===== config.mk =====
export PLATFORM = asap7
export DESIGN_NAME = seq_magnitude_compare
export DESIGN_NICKNAME = d
export VERILOG_FILES = /design/src/rtl/alu_cmp_pkg.sv /design/src/rtl/slice_compare.sv /design/src/rtl/seq_magnitude_compare.sv
export SDC_FILE = /design/constraint.sdc
export NUM_CORES = 1
export LEC_CHECK = 0
export ABC_AREA = 1
export BUFFER_PORTS_ARGS = -buffer_cell BUFx3_ASAP7_75t_R
export CAP_MARGIN = 20
export CELL_PAD_IN_SITES_DETAIL_PLACEMENT = 0
export CELL_PAD_IN_SITES_GLOBAL_PLACEMENT = 1
export CORE_MARGIN = 1.2
export CORE_UTILIZATION = 44
export CORNER = TC
export DETAILED_ROUTE_END_ITERATION = 8
export GPL_ROUTABILITY_DRIVEN = 0
export PLACE_DENSITY_LB_ADDON = 0.25
export SYNTH_ARGS = -nofsm -noshare
export SYNTH_HDL_FRONTEND = slang
export SYNTH_SLANG_ARGS = --single-unit

===== constraint.sdc =====
# times in ps, capacitances in fF
create_clock -name clk -period 335 [get_ports clk]
set_input_delay 67 -clock clk [delete_from_list [all_inputs] [get_ports clk]]
set_output_delay 67 -clock clk [all_outputs]
set_load 3 [all_outputs]

===== src/rtl/alu_cmp_pkg.sv =====
// Shared definitions for the ALU compare path: op encodings, FSM state codes
// and the op decode used to turn lt/eq/gt flags into a single truth bit.
package alu_cmp_pkg;

  // Compare op encodings as they arrive on the op input.
  localparam logic [1:0] CMP_LT = 2'b00;
  localparam logic [1:0] CMP_LE = 2'b01;
  localparam logic [1:0] CMP_EQ = 2'b10;
  localparam logic [1:0] CMP_GT = 2'b11;

  // Sequencer state codes. Plain constants keep the encoding visible in
  // waveforms and compatible with older tools that choke on enums in ports.
  localparam logic [1:0] IDLE    = 2'd0;
  localparam logic [1:0] COMPARE = 2'd1;
  localparam logic [1:0] DONE    = 2'd2;

  // Decode a compare op against a set of relation flags.
  function automatic logic op_true(input logic [1:0] op,
                                   input logic        lt,
                                   input logic        eq,
                                   input logic        gt);
    logic t;
    case (op)
      CMP_LT:  t = lt;
      CMP_LE:  t = lt | eq;
      CMP_EQ:  t = eq;
      default: t = gt;
    endcase
    return t;
  endfunction

endpackage


===== src/rtl/slice_compare.sv =====
// Unsigned compare of one operand slice. Purely combinational; the sequencer
// feeds it the currently selected slice of A and B each cycle.
module slice_compare #(
  parameter int SLICE = 2
) (
  input  logic [SLICE-1:0] x,
  input  logic [SLICE-1:0] y,
  output logic             lt,
  output logic             eq
);

  // Relation of x to y; gt is implied by !lt && !eq.
  always_comb begin
    lt = (x < y);
    eq = (x == y);
  end

endmodule


===== src/rtl/seq_magnitude_compare.sv =====
// Multi-cycle magnitude comparator. Operands are walked MSB slice first,
// SLICE bits per cycle, stopping at the first slice that differs. Signed
// compares are turned into unsigned ones by flipping the operand sign bits
// at capture (offset-binary), so the slice path never needs to know the mode.
module seq_magnitude_compare
  import alu_cmp_pkg::*;
#(
  parameter int WIDTH = 6,
  parameter int SLICE = 2
) (
  input  logic             clk,
  input  logic             rst_n,
  input  logic             start,
  input  logic [WIDTH-1:0] a,
  input  logic [WIDTH-1:0] b,
  input  logic [1:0]       op,
  input  logic             is_signed,
  output logic             busy,
  output logic             done,
  output logic [WIDTH-1:0] result,
  output logic             lt,
  output logic             eq,
  output logic             gt
);

  localparam int NSLICE = WIDTH / SLICE;
  localparam int IDX_W  = (NSLICE > 1) ? $clog2(NSLICE) : 1;
  localparam logic [IDX_W-1:0] IDX_MAX = IDX_W'(NSLICE - 1);

  // Reject geometries the slice walk cannot cover exactly.
  if (SLICE < 1 || WIDTH < 2 || (WIDTH % SLICE) != 0) begin : g_bad_geometry
    $error("seq_magnitude_compare: WIDTH must be >= 2 and a multiple of SLICE >= 1");
  end

  // Sequencer state and captured request.
  logic [1:0]       state_q, state_d;
  logic [WIDTH-1:0] a_q, a_d;
  logic [WIDTH-1:0] b_q, b_d;
  logic [1:0]       op_q, op_d;
  logic [IDX_W-1:0] idx_q, idx_d;

  // Result registers; these hold until the next accepted request finishes.
  logic             lt_q, lt_d;
  logic             eq_q, eq_d;
  logic             gt_q, gt_d;
  logic             res_q, res_d;

  // Slice currently under examination.
  logic [SLICE-1:0] a_slice;
  logic [SLICE-1:0] b_slice;
  logic             slice_lt;
  logic             slice_eq;

  // Offset-binary bias: flipping the sign bit maps two's-complement order
  // onto unsigned order, so the same slice compare serves both modes.
  function automatic logic [WIDTH-1:0] bias(input logic [WIDTH-1:0] v,
                                            input logic             sgn);
    logic [WIDTH-1:0] r;
    r = v;
    r[WIDTH-1] = v[WIDTH-1] ^ sgn;
    return r;
  endfunction

  // Pick the slice addressed by the index from both captured operands.
  always_comb begin
    a_slice = a_q[idx_q*SLICE +: SLICE];
    b_slice = b_q[idx_q*SLICE +: SLICE];
  end

  slice_compare #(
    .SLICE (SLICE)
  ) u_slice_compare (
    .x  (a_slice),
    .y  (b_slice),
    .lt (slice_lt),
    .eq (slice_eq)
  );

  // Next-state logic: capture in IDLE, walk slices in COMPARE, pulse in DONE.
  always_comb begin
    // NOTE: every output of this block gets a default first, so no path can
    // leave one unassigned and infer a latch.
    state_d = state_q;
    a_d     = a_q;
    b_d     = b_q;
    op_d    = op_q;
    idx_d   = idx_q;
    lt_d    = lt_q;
    eq_d    = eq_q;
    gt_d    = gt_q;
    res_d   = res_q;

    case (state_q)
      IDLE: begin
        if (start) begin
          a_d     = bias(a, is_signed);
          b_d     = bias(b, is_signed);
          op_d    = op;
          idx_d   = IDX_MAX;
          state_d = COMPARE;
        end
      end

      COMPARE: begin
        if (!slice_eq) begin
          // First differing slice decides the whole compare.
          lt_d    = slice_lt;
          eq_d    = 1'b0;
          gt_d    = !slice_lt;
          res_d   = op_true(op_q, slice_lt, 1'b0, !slice_lt);
          state_d = DONE;
        end else if (idx_q == '0) begin
          // Every slice matched.
          lt_d    = 1'b0;
          eq_d    = 1'b1;
          gt_d    = 1'b0;
          res_d   = op_true(op_q, 1'b0, 1'b1, 1'b0);
          state_d = DONE;
        end else begin
          idx_d = idx_q - IDX_W'(1);
        end
      end

      DONE: begin
        // start is not sampled here; a request must wait for IDLE.
        state_d = IDLE;
      end

      default: begin
        state_d = IDLE;
      end
    endcase
  end

  // State, request and result registers.
  always_ff @(posedge clk or negedge rst_n) begin
    if (!rst_n) begin
      state_q <= IDLE;
      a_q     <= '0;
      b_q     <= '0;
      op_q    <= CMP_LT;
      idx_q   <= IDX_MAX;
      lt_q    <= 1'b0;
      eq_q    <= 1'b0;
      gt_q    <= 1'b0;
      res_q   <= 1'b0;
    end else begin
      // NOTE: non-blocking updates so every register samples the values from
      // before this edge, independent of statement order.
      state_q <= state_d;
      a_q     <= a_d;
      b_q     <= b_d;
      op_q    <= op_d;
      idx_q   <= idx_d;
      lt_q    <= lt_d;
      eq_q    <= eq_d;
      gt_q    <= gt_d;
      res_q   <= res_d;
    end
  end

  // Handshake decodes straight from state; result is the truth bit zero-extended.
  always_comb begin
    busy   = (state_q == COMPARE);
    done   = (state_q == DONE);
    result = {{(WIDTH-1){1'b0}}, res_q};
    lt     = lt_q;
    eq     = eq_q;
    gt     = gt_q;
  end

endmodule


===== asap7_excerpts/config.mk =====
# From asap7/config.mk (excerpt)
# A value set with ?= is a default, which the design's own settings replace.
export DONT_USE_CELLS          = *x1p*_ASAP7* *xp*_ASAP7*
export DONT_USE_CELLS          += SDF* ICG*
export MIN_ROUTING_LAYER       ?= M2
export MIN_CLK_ROUTING_LAYER   ?= M4
export MAX_ROUTING_LAYER       ?= M7

===== asap7_excerpts/tech.lef =====
# From asap7/lef/asap7_tech_1x_201209.lef (excerpt)
LAYER M2
  TYPE ROUTING ;
  DIRECTION HORIZONTAL ;
  WIDTH 0.018 ;
  PITCH 0.045 0.036 ;
END M2
LAYER M3
  TYPE ROUTING ;
  DIRECTION VERTICAL ;
  PITCH 0.036 ;
  WIDTH 0.018 ;
END M3
LAYER M4
  TYPE ROUTING ;
  DIRECTION HORIZONTAL ;
  PITCH 0.048 ;
  WIDTH 0.024 ;
END M4
LAYER M5
  TYPE ROUTING ;
  DIRECTION VERTICAL ;
  PITCH 0.048 ;
  WIDTH 0.024 ;
END M5
LAYER M6
  TYPE ROUTING ;
  DIRECTION HORIZONTAL ;
  PITCH 0.064 ;
  WIDTH 0.032 ;
END M6
LAYER M7
  TYPE ROUTING ;
  DIRECTION VERTICAL ;
  PITCH 0.064 ;
  WIDTH 0.032 ;
  TYPE ROUTING ;
  DIRECTION VERTICAL ;
END M7
# From asap7/lef/asap7sc7p5t_28_R_1x_220121a.lef (excerpt)
SITE asap7sc7p5t
  CLASS CORE ;
  SIZE 0.054 BY 0.270 ;
END asap7sc7p5t

===== asap7_excerpts/setRC.tcl =====
# From asap7/setRC.tcl (excerpt)
# Resistance in kohm and capacitance in fF, per um of wire. Final timing uses extracted values instead.
set_layer_rc -layer M2 -resistance 4.62311E-02 -capacitance 1.84542E-01
set_layer_rc -layer M3 -resistance 3.63251E-02 -capacitance 1.53955E-01
set_layer_rc -layer M4 -resistance 2.03083E-02 -capacitance 1.89434E-01
set_layer_rc -layer M5 -resistance 1.93005E-02 -capacitance 1.71593E-01
set_layer_rc -layer M6 -resistance 1.18619E-02 -capacitance 1.76146E-01
set_layer_rc -layer M7 -resistance 1.25311E-02 -capacitance 1.47030E-01
set_wire_rc -signal -resistance 3.23151E-02 -capacitance 1.73323E-01
set_wire_rc -clock -resistance 5.13971E-02 -capacitance 1.44549E-01

===== asap7_excerpts/cells.lib =====
/* Parts of the Liberty data used for synthesis and timing (excerpt, values as in the source). It
   holds, for a selection of cell families, the type with the most total area after synthesis of the
   first run. Some cells of the worst setup path after synthesis of the first run are included.
   Delay tables are given for some arcs of that path, cut to the rows and columns near its slews and
   loads. Where several tables fit an arc's edges, the slowest sets its delay; tables that set no
   delay on this path are left out. Units and nominal conditions, the same in each file, are given
   once. Everything else is left out. */
/* asap7/lib/NLDM/asap7sc7p5t_AO_RVT_TT_nldm_211120.lib.gz */
library (asap7sc7p5t_AO_RVT_TT_nldm_211120) {
  delay_model : table_lookup;
  capacitive_load_unit (1,ff);
  leakage_power_unit : "1pW";
  time_unit : "1ps";
  voltage_unit : "1V";
  input_threshold_pct_fall : 50;
  input_threshold_pct_rise : 50;
  nom_temperature : 25;
  nom_voltage : 0.7;
  output_threshold_pct_fall : 50;
  output_threshold_pct_rise : 50;
  slew_lower_threshold_pct_fall : 10;
  slew_lower_threshold_pct_rise : 10;
  slew_upper_threshold_pct_fall : 90;
  slew_upper_threshold_pct_rise : 90;
  operating_conditions (PVT_0P7V_25C) {
    process : 1;
    temperature : 25;
    voltage : 0.7;
  }
  cell (AO21x1_ASAP7_75t_R) {
    area : 0.08748;
    leakage_power () {
      value : 121.333;
    }
    pin (Y) {
      direction : output;
      function : "(A1 * A2) + (B)";
    }
    pin (A1) {
      direction : input;
      capacitance : 0.556025;
    }
    pin (A2) {
      direction : input;
      capacitance : 0.57002;
    }
    pin (B) {
      direction : input;
      capacitance : 0.570737;
    }
  }
}
/* asap7/lib/NLDM/asap7sc7p5t_INVBUF_RVT_TT_nldm_220122.lib.gz */
library (asap7sc7p5t_INVBUF_RVT_TT_nldm_211120) {
  lu_table_template (delay_template_7x7_x1) {
    variable_1 : input_net_transition;
    variable_2 : total_output_net_capacitance;
  }
  cell (BUFx6f_ASAP7_75t_R) {
    area : 0.1458;
    pin (Y) {
      direction : output;
      function : "A";
      timing () {
        related_pin : "A";
        timing_sense : positive_unate;
        timing_type : combinational;
        cell_fall (delay_template_7x7_x1) {
          index_1 ("40, 80");
          index_2 ("5.76, 11.52");
          values ( \
            "29.6023, 33.501", \
            "38.1133, 42.1747" \
          );
        }
      }
    }
    pin (A) {
      direction : input;
      capacitance : 1.20287;
    }
  }
}
/* asap7/lib/NLDM/asap7sc7p5t_SEQ_RVT_TT_nldm_220123.lib */
library (asap7sc7p5t_SEQ_RVT_TT_nldm_220123) {
  cell (DFFASRHQNx1_ASAP7_75t_R) {
    area : 0.37908;
    leakage_power () {
      value : 288.555;
    }
    pin (QN) {
      direction : output;
      function : "IQN";
    }
    pin (CLK) {
      direction : input;
      capacitance : 0.462899;
    }
    pin (D) {
      direction : input;
      capacitance : 0.561679;
    }
    pin (RESETN) {
      direction : input;
      capacitance : 0.73979;
    }
    pin (SETN) {
      direction : input;
      capacitance : 1.07945;
    }
    ff (IQN,IQNN) {
      clear : "!SETN";
      clocked_on : "CLK";
      next_state : "!D";
      preset : "!RESETN";
    }
  }
}
/* asap7/lib/NLDM/asap7sc7p5t_SIMPLE_RVT_TT_nldm_211120.lib.gz */
library (asap7sc7p5t_SIMPLE_RVT_TT_nldm_211120) {
  lu_table_template (delay_template_7x7_x1) {
    variable_1 : input_net_transition;
    variable_2 : total_output_net_capacitance;
  }
  cell (NAND2x1_ASAP7_75t_R) {
    area : 0.08748;
    leakage_power () {
      value : 91.2355;
    }
    pin (Y) {
      direction : output;
      function : "(!A) + (!B)";
      timing () {
        related_pin : "B";
        timing_sense : negative_unate;
        timing_type : combinational;
        cell_fall (delay_template_7x7_x1) {
          index_1 ("10, 20, 40");
          index_2 ("0.72, 1.44");
          values ( \
            "8.14373, 10.2745", \
            "10.2158, 13.1088", \
            "12.9037, 16.8992" \
          );
        }
      }
    }
    pin (A) {
      direction : input;
      capacitance : 0.990183;
    }
    pin (B) {
      direction : input;
      capacitance : 0.990331;
    }
  }
  cell (NOR2x1_ASAP7_75t_R) {
    area : 0.08748;
    leakage_power () {
      value : 82.0628;
    }
    pin (Y) {
      direction : output;
      function : "(!A * !B)";
      timing () {
        related_pin : "B";
        timing_sense : negative_unate;
        timing_type : combinational;
        cell_rise (delay_template_7x7_x1) {
          index_1 ("10, 20");
          index_2 ("1.44, 2.88, 5.76");
          values ( \
            "12.7294, 18.3724, 29.6078", \
            "15.8252, 21.623, 32.8967" \
          );
        }
      }
    }
    pin (A) {
      direction : input;
      capacitance : 1.00136;
    }
    pin (B) {
      direction : input;
      capacitance : 1.01718;
    }
  }
  cell (XNOR2x2_ASAP7_75t_R) {
    area : 0.16038;
    pin (Y) {
      direction : output;
      function : "(A * B) + (!A * !B)";
      timing () {
        related_pin : "A";
        timing_sense : negative_unate;
        timing_type : combinational;
        when : "!B";
        cell_fall (delay_template_7x7_x1) {
          index_1 ("10, 20, 40");
          index_2 ("1.44, 2.88");
          values ( \
            "35.4331, 39.0641", \
            "38.5392, 42.1549", \
            "43.2003, 46.8208" \
          );
        }
      }
    }
    pin (A) {
      direction : input;
      capacitance : 0.972655;
    }
    pin (B) {
      direction : input;
      capacitance : 0.940348;
    }
  }
}

# Use of the excerpt's cells after synthesis of the first run
# synth_cells_by_type
cell,n,area_um2
DFFASRHQNx1,22,8.340
NOR2x1,33,2.887
NAND2x1,23,2.012
AO21x1,16,1.400
XNOR2x2,3,0.481
BUFx6f,1,0.146
types not in the excerpt (15),70,6.415
all cells,168,21.680

# Slew, load and delay along the worst setup path after synthesis of the first run
# Ideal clock, no wire load.
# synth_launch
path_type,reg-to-reg
launch_clock_arrival_ps,0.0
# synth_arcs
cell,arc,edge_in_out,input_transition_ps,fanout,output_load_fF,arc_delay_ps,t_out_ps
DFFASRHQNx1,CLK -> QN,rise -> fall,0.0,3,4.24,71.8,71.8
BUFx6f,A -> Y,fall -> fall,46.8,10,9.79,33.8,105.6
NOR2x1,B -> Y,fall -> rise,16.9,2,1.73,16.0,121.7
OAI21x1,A1 -> Y,rise -> fall,22.5,1,0.99,11.8,133.4
NAND2x1,B -> Y,fall -> rise,13.8,3,2.77,20.0,153.4
XNOR2x2,A -> Y,rise -> fall,31.3,1,1.85,42.2,195.6
NAND2x2,A -> Y,fall -> rise,13.4,3,4.17,18.9,214.5
NOR2x2,B -> Y,rise -> fall,25.6,2,3.01,16.5,231.0
NOR2x2,B -> Y,fall -> rise,17.4,4,3.46,16.4,247.4
NAND2x1,B -> Y,rise -> fall,24.2,1,1.25,13.1,260.5
OAI21x1,B -> Y,fall -> rise,15.1,1,0.56,8.4,268.9
# synth_path_end
t_arrival_ps,268.9
required_ps,308.1
path_slack_ps,39.2

==> summary.md, run 1 <==
| Metric | Value |
|---|---|
| Area added between synthesis and finish | 18.90% |
| Tot GR Track Use | about 5.1% |
| Total of endpoints with negative setup slack in the final report | 0 |
| Pin slew with the least headroom to its limit | 103.2 ps |
| Achievable clock frequency | around 3200 MHz |
| Cell Area, Placed | roughly 26 sq um |
| Pin count of the biggest net entering global routing | 30 |
| Gate Count Post-Synth | about 170 |
| Max-Cap Viols | 0 |
| Total routed wirelength | approximately 340 um |
| Share of Yosys cell area claimed by the top area cell type | about two fifths |
| Max Buffers Root-to-Sink | 2 |
| Relative max-transition margin | between 60% and 70% |
| IO Count | 29 |
| Sum of negative setup slack | 0 ps |
| Most numerous cell on the critical path | NAND2x1_ASAP7_75t_R |
| Final clock period utilization by the worst path | approximately 93% |
| H-tree Lvls | 1 |
| Worst r2r dst | idx_q[1] |
| M3 WL | 169 um |
| Dominant cells by area after synthesis | DFFASRHQNx1_ASAP7_75t_R, NOR2x1_ASAP7_75t_R, NAND2x1_ASAP7_75t_R |
| Setup fix buffers added after clock tree synthesis | 0 |
| Placed wire-length estimate | roughly 270 um |
| Die area | 88.72 sq um |
| Pleak | about 16 nW |
| ANT nets after route | 0 |
| Width of the chip | 9.419 um |
| Hold Violations, Final | 0 |
| Shortest period the worst path allows | between 300 and 400 ps |
| TritonRoute pass-1 iters | 3 |
| CTS resizes | 0 |
| Worst setup slack before clock tree synthesis | between 20 and 30 ps |
| CP endpoint kind | flip-flop |
| Class of the most critical setup path | reg2reg |
| Clock-pin slew of the registers on the worst-case setup and hold paths | about 36 ps |
| Worst slack on hold paths | between 15 and 20 ps |
| Final WS setup | approximately 22 ps |
| Dominant synthesized flop cell | DFFASRHQNx1_ASAP7_75t_R |
| Critical-path maximum fanout | 12 |
| Startpoint of the lowest-slack register-to-register path | idx_q[0] |
| DR iter-0 viols | 13 |
| Type of the most critical hold path | in2async |
| Number of DRC violations after detailed routing | 0 |
| Total via count in the routed design | roughly 1400 |
| DR WL M4 | roughly 19 um |
| Warnings, synthesis | 1 |
| # rows | 25 |
| RSZ-0062 raised after global routing | false |
| R2r setup slk | 22 ps |
| CTS tree | done |
| Commonest cells after routing, fill and taps aside | NOR2x1_ASAP7_75t_R, BUFx3_ASAP7_75t_R, NAND2x1_ASAP7_75t_R |
| Register bit total from synthesis | 22 |
| Async SR Flop Fraction | 100.0% |
| Post-synthesis cell type with the largest combined area | DFFASRHQNx1_ASAP7_75t_R |
| Number of different library cells in the post-synthesis netlist | 21 |
| Crit path arrival time | about 340 ps |
| Fraction of layout instances using a drive strength above 1 | a little under a quarter |
| Quantity of I/O buffers inserted on ports | 23 |
| Effective utilization at floorplan | 46.11% |
| Slew Limit Fails | 0 |
| Mean number of vias per cell | between 5 and 6 |
| Largest voltage drop on the vdd net | between 4000 and 5000 uV |
| Wire length the detailed router placed on M2 | about 130 um |
| Synthesized area divided by synthesized cell count | approximately 0.13 sq um |
| Vias in the first global route | approximately 1400 |
| Number of buffers added by the clock tree synthesis step | 3 |
| Number of nets at the end of the flow | approximately 230 |
| CP required | roughly 370 ps |
| Core region area | around 47 sq um |
| CTS Root Buffer Type | BUFx2_ASAP7_75t_R |
| First-pass GRT wire length | between 500 and 600 um |
| Sequential-to-total area share from yosys stat | 38.47% |
| Count of filler cells inserted in the layout | between 200 and 300 |
| Total non-filler cell area in the finished layout | around 26 sq um |
| Worst r2r path cells | 11 |
| Final Skew | roughly 4.4 ps |
| DIE HEIGHT | 9.419 um |
| Critical path's slowest cell | DFFASRHQNx1_ASAP7_75t_R |
| Mapped cell area | about 22 sq um |
| Most common cell after layout, fill and taps aside | NOR2x1_ASAP7_75t_R |
| Worst-skew pair later-pin latency | approximately 47 ps |
| Total power density per cell area | roughly 23000 nW/um^2 |
| Post-CTS Hold Buffers | 0 |
| Result of the run | completed |
| Antenna Diode Count | 0 |
| Largest stage delay, worst path | ~64 ps |
| Wire per inst | roughly 1.3 um |
| Launching element type of the critical path | flip-flop |
| GRT Residual Overflow | 0 |
| Clock Sink Count | 22 |
| Cell Chain, Critical Path | BUFx6f, INVx2, NOR2x1, OAI21x1, NAND2x1, XNOR2x2, NAND2x2, NOR2x2, AOI21x1, NAND2x1, NAND2x1 |
logic make-up after synthesis:
group                  count (synthesis)  share of synthesized area (%)
flip-flops                            22                          38.47
XOR/XNOR                               7                          5.178
AND/OR/NAND/NOR                       71                          31.34
other                                  2                         0.4035
AO/OA/AOI/OAI                         32                          15.06
buffers and inverters                 34                          9.549
sequential cells by signal, summed over array words and instances (netlist names):
signal	cells
lt	1
b_q	6
res_q	1
eq	1
state_q	2
idx_q	2
op_q	2
gt	1
a_q	6
stage by stage:
step / instances / total power [mW] / util, %
after CTS: 261 / 0.5869 / 54.82
after global routing: 261 / 0.6115 / 54.82
after detailed placement: 258 / 0.5565 / 54.36
final: 261 / 0.5823 / 54.82
after floorplan: 193 / 0.5175 / -
after global placement: 258 / 0.5519 / 54.36
metal layers:
layer | vias up | share of wire (%) | GRT usage (%)
M1 | 563 | - | -
M2 | 723 | 38 | 10.32
M3 | 51 | 50 | 10.33
M4 | 21 | 5.7 | 1.574
M5 | 0 | 6.0 | 2.649
M6 | 0 | 0 | 0
M7 | - | 0 | 0
final cells by class:
cell class              instances  area [sq um]  area share, %
tie cells                      27         1.181          4.581
well taps                      50         1.458          5.656
multi-input cells             110         11.18          43.38
repair buffers                 26         2.333          9.050
inverters                      23         1.064          4.129
flip-flops and latches         22         8.340          32.35
clock buffers                   3        0.2187         0.8484
synth_stat cells, types with 2 or more instances:
library cell / count
INVx1_ASAP7_75t_R: 20
XOR2x2_ASAP7_75t_R: 4
AOI21x1_ASAP7_75t_R: 7
NOR2x1_ASAP7_75t_R: 33
BUFx2_ASAP7_75t_R: 9
XNOR2x2_ASAP7_75t_R: 3
AO21x1_ASAP7_75t_R: 16
OAI21x1_ASAP7_75t_R: 9
NAND2x2_ASAP7_75t_R: 6
NOR2x2_ASAP7_75t_R: 4
DFFASRHQNx1_ASAP7_75t_R: 22
INVx2_ASAP7_75t_R: 2
NAND2x1_ASAP7_75t_R: 23
AND3x1_ASAP7_75t_R: 3
how the worst max path moves through the flow:
stage          startpoint  endpoint
2_1_floorplan    idx_q[0]        lt
3_3_place_gp     idx_q[0]  idx_q[1]
3_5_place_dp     idx_q[0]  idx_q[0]
4_1_cts          idx_q[0]  idx_q[1]
5_1_grt          idx_q[0]  idx_q[1]
6_report         idx_q[0]  idx_q[1]
power by group:
| group | internal, mW | switching, mW | leakage [nW] |
|---|---|---|---|
| Clock | 0.00940 | 0.0220 | 0.205 |
| Combinational | 0.159 | 0.231 | 12.0 |
| Sequential | 0.126 | 0.0350 | 3.71 |
| Total | 0.295 | 0.288 | 15.9 |
worst max-delay path, delay by kind of cell, from the launching register on:
family / cells / cell delay, ps
xor+xnor: 1 / 43
buf+inv: 2 / 51
flops: 1 / 64
simple gates: 6 / 102
compound gates: 2 / 32
(Power assumes the default switching activity.)
==> run 2: changes to the inputs <==
--- a/config.mk
+++ b/config.mk
@@ -11,7 +11,7 @@
 export CELL_PAD_IN_SITES_DETAIL_PLACEMENT = 0
 export CELL_PAD_IN_SITES_GLOBAL_PLACEMENT = 1
 export CORE_MARGIN = 1.2
-export CORE_UTILIZATION = 44
+export CORE_UTILIZATION = 30
 export CORNER = TC
 export DETAILED_ROUTE_END_ITERATION = 8
 export GPL_ROUTABILITY_DRIVEN = 0
==> run 2 against run 1 <==
Effect of this change:
- cell count grew 4.6%
- clock power grew 2%
- wire length grew 3.0%
- final area grew 2.1%
- critical path depth is the same
- via count shrank 2.5%
- sequential share of layout area shrank 0.66 points
- count of clock-buffer cells in the layout is the same
- hold slack gained 0.96 ps
- critical path type unchanged
- critical endpoint is now idx_q[0]
==> summary.md, run 2 (synthesis gave the netlist of run 1 again) <==
| Metric | Value |
|---|---|
| Slew Limit Fails | 0 (unchanged) |
| Vias in the first global route | 1331 (was 1444) |
| Critical path's slowest cell | DFFASRHQNx1_ASAP7_75t_R (unchanged) |
| Total routed wirelength | 345 um (was 335 um) |
| TritonRoute pass-1 iters | 3 (unchanged) |
| Clock-pin slew of the registers on the worst-case setup and hold paths | 37 ps (was 36 ps) |
| Effective utilization at floorplan | 31.77% (was 46.11%) |
| Total of endpoints with negative setup slack in the final report | 0 (unchanged) |
| Commonest cells after routing, fill and taps aside | NOR2x1_ASAP7_75t_R, BUFx3_ASAP7_75t_R, NAND2x1_ASAP7_75t_R (unchanged) |
| Result of the run | completed (unchanged) |
| Kind of cell adding the most delay to the critical path | simple AND/OR/NAND/NOR gates (unchanged) |
| Number of nets at the end of the flow | 233 (was 231) |
| Total Power Consumption | 0.5862 mW (was 0.5823 mW) |
| CTS tree | done (unchanged) |
| Final Skew | 4.430 ps (about the same) |
| Shortest period the worst path allows | 313.8 ps (was 312.6 ps) |
| Post-CTS Hold Buffers | 0 (unchanged) |
| Relative max-transition margin | 71.21% (was 67.74%) |
| Clock Sink Count | 22 (unchanged) |
| Crit path arrival time | 348 ps (was 343 ps) |
| Achievable clock frequency | 3187 MHz (was 3199 MHz) |
| Class of the most critical setup path | reg2reg (unchanged) |
| # rows | 30 (was 25) |
| DIE HEIGHT | 10.90 um (was 9.419 um) |
| IO Count | 29 (unchanged) |
| Hold Violations, Final | 0 (unchanged) |
| Type of the most critical hold path | in2async (unchanged) |
| Pin count of the biggest net entering global routing | 29 (was 30) |
| Largest stage delay, worst path | 73 ps (was 64 ps) |
| Max-Cap Viols | 0 (unchanged) |
| Launching element type of the critical path | flip-flop (unchanged) |
| Antenna Diode Count | 0 (unchanged) |
| GRT Residual Overflow | 0 (unchanged) |
| Critical-path maximum fanout | 6 (was 12) |
| H-tree Lvls | 1 (unchanged) |
| Startpoint of the lowest-slack register-to-register path | idx_q[0] (unchanged) |
| Core region area | 68.23 sq um (was 47.02 sq um) |
| Wire per inst | 1.264 um (was 1.284 um) |
| Max Buffers Root-to-Sink | 2 (unchanged) |
| Most numerous cell on the critical path | NAND2x1_ASAP7_75t_R (unchanged) |
| Fraction of layout instances using a drive strength above 1 | 24.41% (was 23.70%) |
| First-pass GRT wire length | 597 um (was 585 um) |
| ANT nets after route | 0 (unchanged) |
| Die area | 118.8 sq um (was 88.72 sq um) |
| Final clock period utilization by the worst path | 93.67% (was 93.32%) |
| CP required | 369 ps (was 365 ps) |
| CTS Root Buffer Type | BUFx2_ASAP7_75t_R (unchanged) |
| Total via count in the routed design | 1324 (was 1358) |
| Crit path buffers/inverters | 2 (unchanged) |
| R2r setup slk | 21 ps (was 22 ps) |
| Worst-skew pair later-pin latency | 47 ps (about the same) |
| CP endpoint kind | flip-flop (unchanged) |
| Placed wire-length estimate | 281.3 um (was 270.7 um) |
| Sum of negative setup slack | 0 ps (unchanged) |
| Width of the chip | 10.90 um (was 9.419 um) |
| Count of filler cells inserted in the layout | 383 (was 276) |
| Pin slew with the least headroom to its limit | 92.12 ps (was 103.2 ps) |
| RSZ-0062 raised after global routing | false (unchanged) |
| Biggest regs | a_q: 6 flops, b_q: 6 flops (unchanged) |
| DR iter-0 viols | 24 (was 13) |
| Mean number of vias per cell | 4.850 (was 5.203) |
| Largest voltage drop on the vdd net | 3421 uV (was 4039 uV) |
| Cell Chain, Critical Path | BUFx6f, BUFx6f, NOR2x1, OAI21x1, NAND2x1, XNOR2x2, NAND2x2, NOR2x2, AOI21x1, NAND2x1, NAND2x1 (was BUFx6f, INVx2, NOR2x1, OAI21x1, NAND2x1, XNOR2x2, NAND2x2, NOR2x2, AOI21x1, NAND2x1, NAND2x1) |
| Worst r2r path cells | 11 (unchanged) |
| Most common cell after layout, fill and taps aside | NOR2x1_ASAP7_75t_R (unchanged) |
| Area added between synthesis and finish | 21.39% (was 18.90%) |
| Number of DRC violations after detailed routing | 0 (unchanged) |
| Quantity of I/O buffers inserted on ports | 23 (unchanged) |
| Worst r2r dst | idx_q[0] (was idx_q[1]) |
| Total power density per cell area | 22270 nW/um^2 (was 22590 nW/um^2) |
| Pleak | 16.39 nW (was 15.92 nW) |
| Number of buffers added by the clock tree synthesis step | 3 (unchanged) |
| Tot GR Track Use | 3.823% (was 5.113%) |
==> run 2: cell types whose count changed in the layout (fill, tap and decap cells not counted) <==
cell | previous run | this run
INVx3_ASAP7_75t_R | 1 | 2
BUFx3_ASAP7_75t_R | 25 | 26
BUFx6f_ASAP7_75t_R | 1 | 2
INVx2_ASAP7_75t_R | 2 | 1
==> run 2: cell type report <==
class / count / area [sq um] / share of cell area [%]
Clock buffer: 3 / 0.2187 / 0.8310
Sequential cell: 22 / 8.340 / 31.69
Tie cell: 27 / 1.181 / 4.488
Inverter: 23 / 1.079 / 4.100
Multi-Input combinational cell: 110 / 11.18 / 42.49
Timing Repair Buffer: 28 / 2.566 / 9.751
Tap cell: 60 / 1.750 / 6.648
==> run 2: how the worst max path moves through the flow <==
stage,startpoint,to,slack (ps),cells past startpoint
final,idx_q[0],idx_q[0],21,11
after global routing,idx_q[0],idx_q[0],9,11
after CTS,idx_q[0],idx_q[0],6,10
after detailed placement,idx_q[0],idx_q[0],7,10
after global placement,idx_q[0],idx_q[0],12,10
after floorplan,idx_q[0],lt,39,10
==> run 2: worst register-to-register path, stage by stage (launching register included) <==
cell and delay, ps:
DFFASRHQNx1_ASAP7_75t_R 73, BUFx6f_ASAP7_75t_R 28, BUFx6f_ASAP7_75t_R 22, NOR2x1_ASAP7_75t_R 16, OAI21x1_ASAP7_75t_R 12, NAND2x1_ASAP7_75t_R 23
XNOR2x2_ASAP7_75t_R 43, NAND2x2_ASAP7_75t_R 19, NOR2x2_ASAP7_75t_R 17, AOI21x1_ASAP7_75t_R 20, NAND2x1_ASAP7_75t_R 13, NAND2x1_ASAP7_75t_R 13
==> run 2: per-stage QoR <==
stage / worst slack [ps] / area [sq um] / cells / hold slack (ps) / util, %
4_1_cts: 5.562 / 26.01 / 271 / 16.51 / 38.12
3_3_place_gp: 12.22 / 25.79 / 268 / 57.42 / 37.80
2_1_floorplan: 39.18 / 22.77 / 193 / 40.33 / -
5_1_grt: 8.868 / 26.32 / 273 / 14.38 / 38.57
6_report: 21.22 / 26.32 / 273 / 16.70 / 38.57
3_5_place_dp: 6.780 / 25.79 / 268 / 57.63 / 37.80
==> run 2: repair_timing <==
item	in CTS	in global routing
resized for setup	0	3
setup buffers	0	2
setup endpoints to repair	0	2
==> run 2: layer usage <==
layer  track usage, %  share of wire (%)  routed length, um
M3              6.534                 41                143
M5              1.892                5.2                 18
M6                  0                  0                  0
M7                  0                  0                  0
M2              8.836                 44                151
M4              1.563                9.3                 32
==> run 2: report_power, final <==
part | leakage [nW] | internal, mW | switching [mW]
Sequential | 3.71 | 0.126 | 0.0364
Combinational | 12.5 | 0.163 | 0.229
Clock | 0.205 | 0.00941 | 0.0226
==> run 3: changes to the inputs <==
--- a/config.mk
+++ b/config.mk
@@ -11,11 +11,13 @@
 export CELL_PAD_IN_SITES_DETAIL_PLACEMENT = 0
 export CELL_PAD_IN_SITES_GLOBAL_PLACEMENT = 1
 export CORE_MARGIN = 1.2
-export CORE_UTILIZATION = 30
+export CORE_UTILIZATION = 43
 export CORNER = TC
 export DETAILED_ROUTE_END_ITERATION = 8
 export GPL_ROUTABILITY_DRIVEN = 0
 export PLACE_DENSITY_LB_ADDON = 0.25
 export SYNTH_ARGS = -nofsm -noshare
 export SYNTH_HDL_FRONTEND = slang
+export SYNTH_HIERARCHICAL = 1
+export SYNTH_MINIMUM_KEEP_SIZE = 0
 export SYNTH_SLANG_ARGS = --single-unit
==> run 3 against run 2 <==
Effect of this change:
- clock skew increased by 1.0 ps
- fmax down 1.7%
- sequential power is essentially flat
- synthesized area fell by 15%
- largest power group unchanged
- highest routed layer unchanged
==> summary.md, run 3 <==
| Metric | Value |
|---|---|
| Async SR Flop Fraction | 100.0% (unchanged) |
| Post-synthesis cell type with the largest combined area | DFFASRHQNx1_ASAP7_75t_R (unchanged) |
| Die area | 80.21 sq um (was 118.8 sq um) |
| Achievable clock frequency | 3134 MHz (was 3187 MHz) |
| Dominant synthesized flop cell | DFFASRHQNx1_ASAP7_75t_R (unchanged) |
| Portion of total power attributed to the clock network | 8.3% (was 5.5%) |
| CTS tree | done (unchanged) |
| Tot GR Track Use | 5.185% (was 3.823%) |
| R2r setup slk | 16 ps (was 21 ps) |
| Launching element type of the critical path | flip-flop (unchanged) |
| Switching portion of total power | 44.87% (was 49.06%) |
| Shortest period the worst path allows | 319.1 ps (was 313.8 ps) |
| Setup fix buffers added after clock tree synthesis | 0 (unchanged) |
| Quantity of I/O buffers inserted on ports | 23 (unchanged) |
| Sum of negative setup slack | 0 ps (unchanged) |
| DIE HEIGHT | 8.956 um (was 10.90 um) |
| Area added between synthesis and finish | 25.48% (was 21.39%) |
| Power Internal | 0.2902 mW (was 0.2986 mW) |
| Synthesized area divided by synthesized cell count | 0.1390 sq um (was 0.1290 sq um) |
| Power share of the combinational group | 61.4% (was 66.9%) |
| Worst setup slack before clock tree synthesis | 21.28 ps (was 6.780 ps) |
| CTS Root Buffer Type | BUFx2_ASAP7_75t_R (unchanged) |
| Worst r2r dst | eq (was idx_q[0]) |
| Dominant cells by area after synthesis | DFFASRHQNx1_ASAP7_75t_R, NOR2x1_ASAP7_75t_R, AO21x1_ASAP7_75t_R (was DFFASRHQNx1_ASAP7_75t_R, NOR2x1_ASAP7_75t_R, NAND2x1_ASAP7_75t_R) |
| Crit path arrival time | 352 ps (was 348 ps) |
| Antenna Diode Count | 0 (unchanged) |
| Number of DRC violations after detailed routing | 0 (unchanged) |
| Mean number of vias per cell | 5.237 (was 4.850) |
| DR iter-0 viols | 23 (was 24) |
| Most common cell after layout, fill and taps aside | BUFx3_ASAP7_75t_R (was NOR2x1_ASAP7_75t_R) |
| Clock-pin slew of the registers on the worst-case setup and hold paths | 40 ps (was 37 ps) |
| Effective utilization at floorplan | 45.94% (was 31.77%) |
| Pin slew with the least headroom to its limit | 98.68 ps (was 92.12 ps) |
| Cell Chain, Critical Path | BUFx3, NAND2x1, OAI22x1, INVx2, AND2x4, NOR3x1, INVx1, AOI21x1, NOR2x2, OA21x2 (was BUFx6f, BUFx6f, NOR2x1, OAI21x1, NAND2x1, XNOR2x2, NAND2x2, NOR2x2, AOI21x1, NAND2x1, NAND2x1) |
| Max-Cap Viols | 0 (unchanged) |
| Sequential-to-total area share from yosys stat | 45.11% (was 38.47%) |
| Final clock period utilization by the worst path | 95.24% (was 93.67%) |
| Commonest cells after routing, fill and taps aside | BUFx3_ASAP7_75t_R, DFFASRHQNx1_ASAP7_75t_R, TIEHIx1_ASAP7_75t_R (was NOR2x1_ASAP7_75t_R, BUFx3_ASAP7_75t_R, NAND2x1_ASAP7_75t_R) |
| Worst r2r path cells | 10 (was 11) |
| Wire length the detailed router placed on M2 | 114 um (was 151 um) |
| Width of the chip | 8.956 um (was 10.90 um) |
| M3 WL | 156 um (was 143 um) |
| Placed wire-length estimate | 246.6 um (was 281.3 um) |
| DR WL M4 | 24 um (was 32 um) |
| RSZ-0062 raised after global routing | false (unchanged) |
| Number of different library cells in the post-synthesis netlist | 25 (was 21) |
| H-tree Lvls | 1 (unchanged) |
| Vias in the first global route | 1224 (was 1331) |
| Warnings, synthesis | 33 (was 1) |
| Total Power Consumption | 0.5264 mW (was 0.5862 mW) |
| Portion of total power attributed to sequential cells | 30.3% (was 27.7%) |
| Total net switching power | 0.2362 mW (was 0.2876 mW) |
| Total power density per cell area | 22690 nW/um^2 (was 22270 nW/um^2) |
| Biggest regs | a_q: 6 flops, b_q: 6 flops (unchanged) |
| Cell total after placement | 224 (was 268) |
| Gate Count Post-Synth | 133 (was 168) |
| Crit path buffers/inverters | 3 (was 2) |
| Total routed wirelength | 306 um (was 345 um) |
| Most frequently used cell type in the post-synthesis netlist | DFFASRHQNx1_ASAP7_75t_R (was NOR2x1_ASAP7_75t_R) |
| TritonRoute pass-1 iters | 4 (was 3) |
| Largest stage delay, worst path | 70 ps (was 73 ps) |
| Share of Yosys cell area claimed by the top area cell type | 45.11% (was 38.47%) |
| Number of non-filler instances in the completed layout | 228 (was 273) |
| Register bit total from synthesis | 22 (unchanged) |
| Class of the most critical setup path | reg2reg (unchanged) |
| Relative max-transition margin | 69.16% (was 71.21%) |
| Pin count of the biggest net entering global routing | 23 (was 29) |
| Total of endpoints with negative setup slack in the final report | 0 (unchanged) |
| Fraction of layout instances using a drive strength above 1 | 26.92% (was 24.41%) |
| Type of the most critical hold path | in2async (unchanged) |
| Layout Utilization | 57.64% (was 38.57%) |
| Worst-skew pair later-pin latency | 49 ps (was 47 ps) |
| Max Buffers Root-to-Sink | 2 (unchanged) |
| Clock Sink Count | 22 (unchanged) |
| Pleak | 14.55 nW (was 16.39 nW) |
| CP Depth | 10 (was 11) |
| Hold Violations, Final | 0 (unchanged) |
| Final Skew | 5.430 ps (was 4.430 ps) |
| Count of filler cells inserted in the layout | 237 (was 383) |
| Slew Limit Fails | 0 (unchanged) |
| Number of nets at the end of the flow | 201 (was 233) |
| Result of the run | completed (unchanged) |
| Post-CTS Hold Buffers | 0 (unchanged) |
| Number of buffers added by the clock tree synthesis step | 3 (unchanged) |
| First-pass GRT wire length | 531 um (was 597 um) |
| Largest voltage drop on the vdd net | 5394 uV (was 3421 uV) |
| Critical-path maximum fanout | 8 (was 6) |
| GRT Residual Overflow | 0 (unchanged) |
| # rows | 23 (was 30) |
| CTS resizes | 0 (unchanged) |
| CP required | 368 ps (was 369 ps) |
| Critical path origin | idx_q[0] (unchanged) |
| Critical path's slowest cell | DFFASRHQNx1_ASAP7_75t_R (unchanged) |
| Mapped cell area | 18.49 sq um (was 21.68 sq um) |
| Final WS setup | 15.93 ps (was 21.22 ps) |
| Total via count in the routed design | 1194 (was 1324) |
| End point of the critical path | eq (was idx_q[0]) |
| Kind of cell adding the most delay to the critical path | simple AND/OR/NAND/NOR gates (unchanged) |
| ANT nets after route | 0 (unchanged) |
| Startpoint of the lowest-slack register-to-register path | idx_q[0] (unchanged) |
| Most frequent cells after synthesis | DFFASRHQNx1_ASAP7_75t_R, NOR2x1_ASAP7_75t_R, AO21x1_ASAP7_75t_R (was NOR2x1_ASAP7_75t_R, NAND2x1_ASAP7_75t_R, DFFASRHQNx1_ASAP7_75t_R) |
| IO Count | 29 (unchanged) |
| Core region area | 40.24 sq um (was 68.23 sq um) |
| Wire per inst | 1.342 um (was 1.264 um) |
| CP endpoint kind | flip-flop (unchanged) |
run 3: how the worst min path moves through the flow:
stage / endpoint / startpoint / cells past startpoint
6_report: state_q[0] / rst_n / 1
5_1_grt: state_q[0] / rst_n / 1
4_1_cts: state_q[0] / rst_n / 1
3_5_place_dp: gt / gt / 1
3_3_place_gp: gt / gt / 1
2_1_floorplan: idx_q[1] / rst_n / 0
run 3: routing by layer:
| metal | track usage [%] | part of all wire, % | vias up |
|---|---|---|---|
| M4 | 2.033 | 7.8 | 16 |
| M2 | 10.21 | 37 | 649 |
| M6 | 0 | 0 | 0 |
| M5 | 1.738 | 3.6 | 0 |
| M7 | 0 | 0 | - |
| M3 | 11.20 | 51 | 47 |
| M1 | - | - | 482 |
run 3: power by group through the flow:
stage | clock network [mW] | registers, mW | logic, mW
2_1_floorplan | 0 | 0.159 | 0.269
3_3_place_gp | 0 | 0.163 | 0.320
3_5_place_dp | 0 | 0.163 | 0.324
4_1_cts | 0.0438 | 0.160 | 0.325
5_1_grt | 0.0462 | 0.163 | 0.342
6_report | 0.0436 | 0.160 | 0.323
run 3: worst register-to-register path: stages, from the launching register on:
cell	delay (ps)
DFFASRHQNx1_ASAP7_75t_R	70
BUFx3_ASAP7_75t_R	32
NAND2x1_ASAP7_75t_R	34
OAI22x1_ASAP7_75t_R	19
INVx2_ASAP7_75t_R	13
AND2x4_ASAP7_75t_R	22
NOR3x1_ASAP7_75t_R	15
INVx1_ASAP7_75t_R	25
AOI21x1_ASAP7_75t_R	24
NOR2x2_ASAP7_75t_R	21
OA21x2_ASAP7_75t_R	27
run 3: cell families after synthesis:
logic type | Yosys count | share of synthesized area (%)
compound gates | 33 | 18.38
buf+inv | 25 | 8.517
xor+xnor | 3 | 2.681
flops | 22 | 45.11
simple gates | 48 | 24.84
other cells | 2 | 0.4732
run 3: cell type report:
class / instances / area [sq um] / share of cell area, %
Tap cell: 46 / 1.341 / 5.783
Clock buffer: 4 / 0.3937 / 1.697
Multi-Input combinational cell: 84 / 8.486 / 36.58
Timing Repair Buffer: 30 / 2.683 / 11.57
Inverter: 15 / 0.7727 / 3.331
Tie cell: 27 / 1.181 / 5.091
Sequential cell: 22 / 8.340 / 35.95
run 3: metrics by stage:
stage | instance area [sq um] | hold slack [ps]
finish | 23.20 | 13.83
global placement | 22.80 | 56.41
global route | 23.20 | 13.02
floorplan | 19.58 | 40.33
detailed placement | 22.80 | 56.91
CTS | 23.20 | 14.57
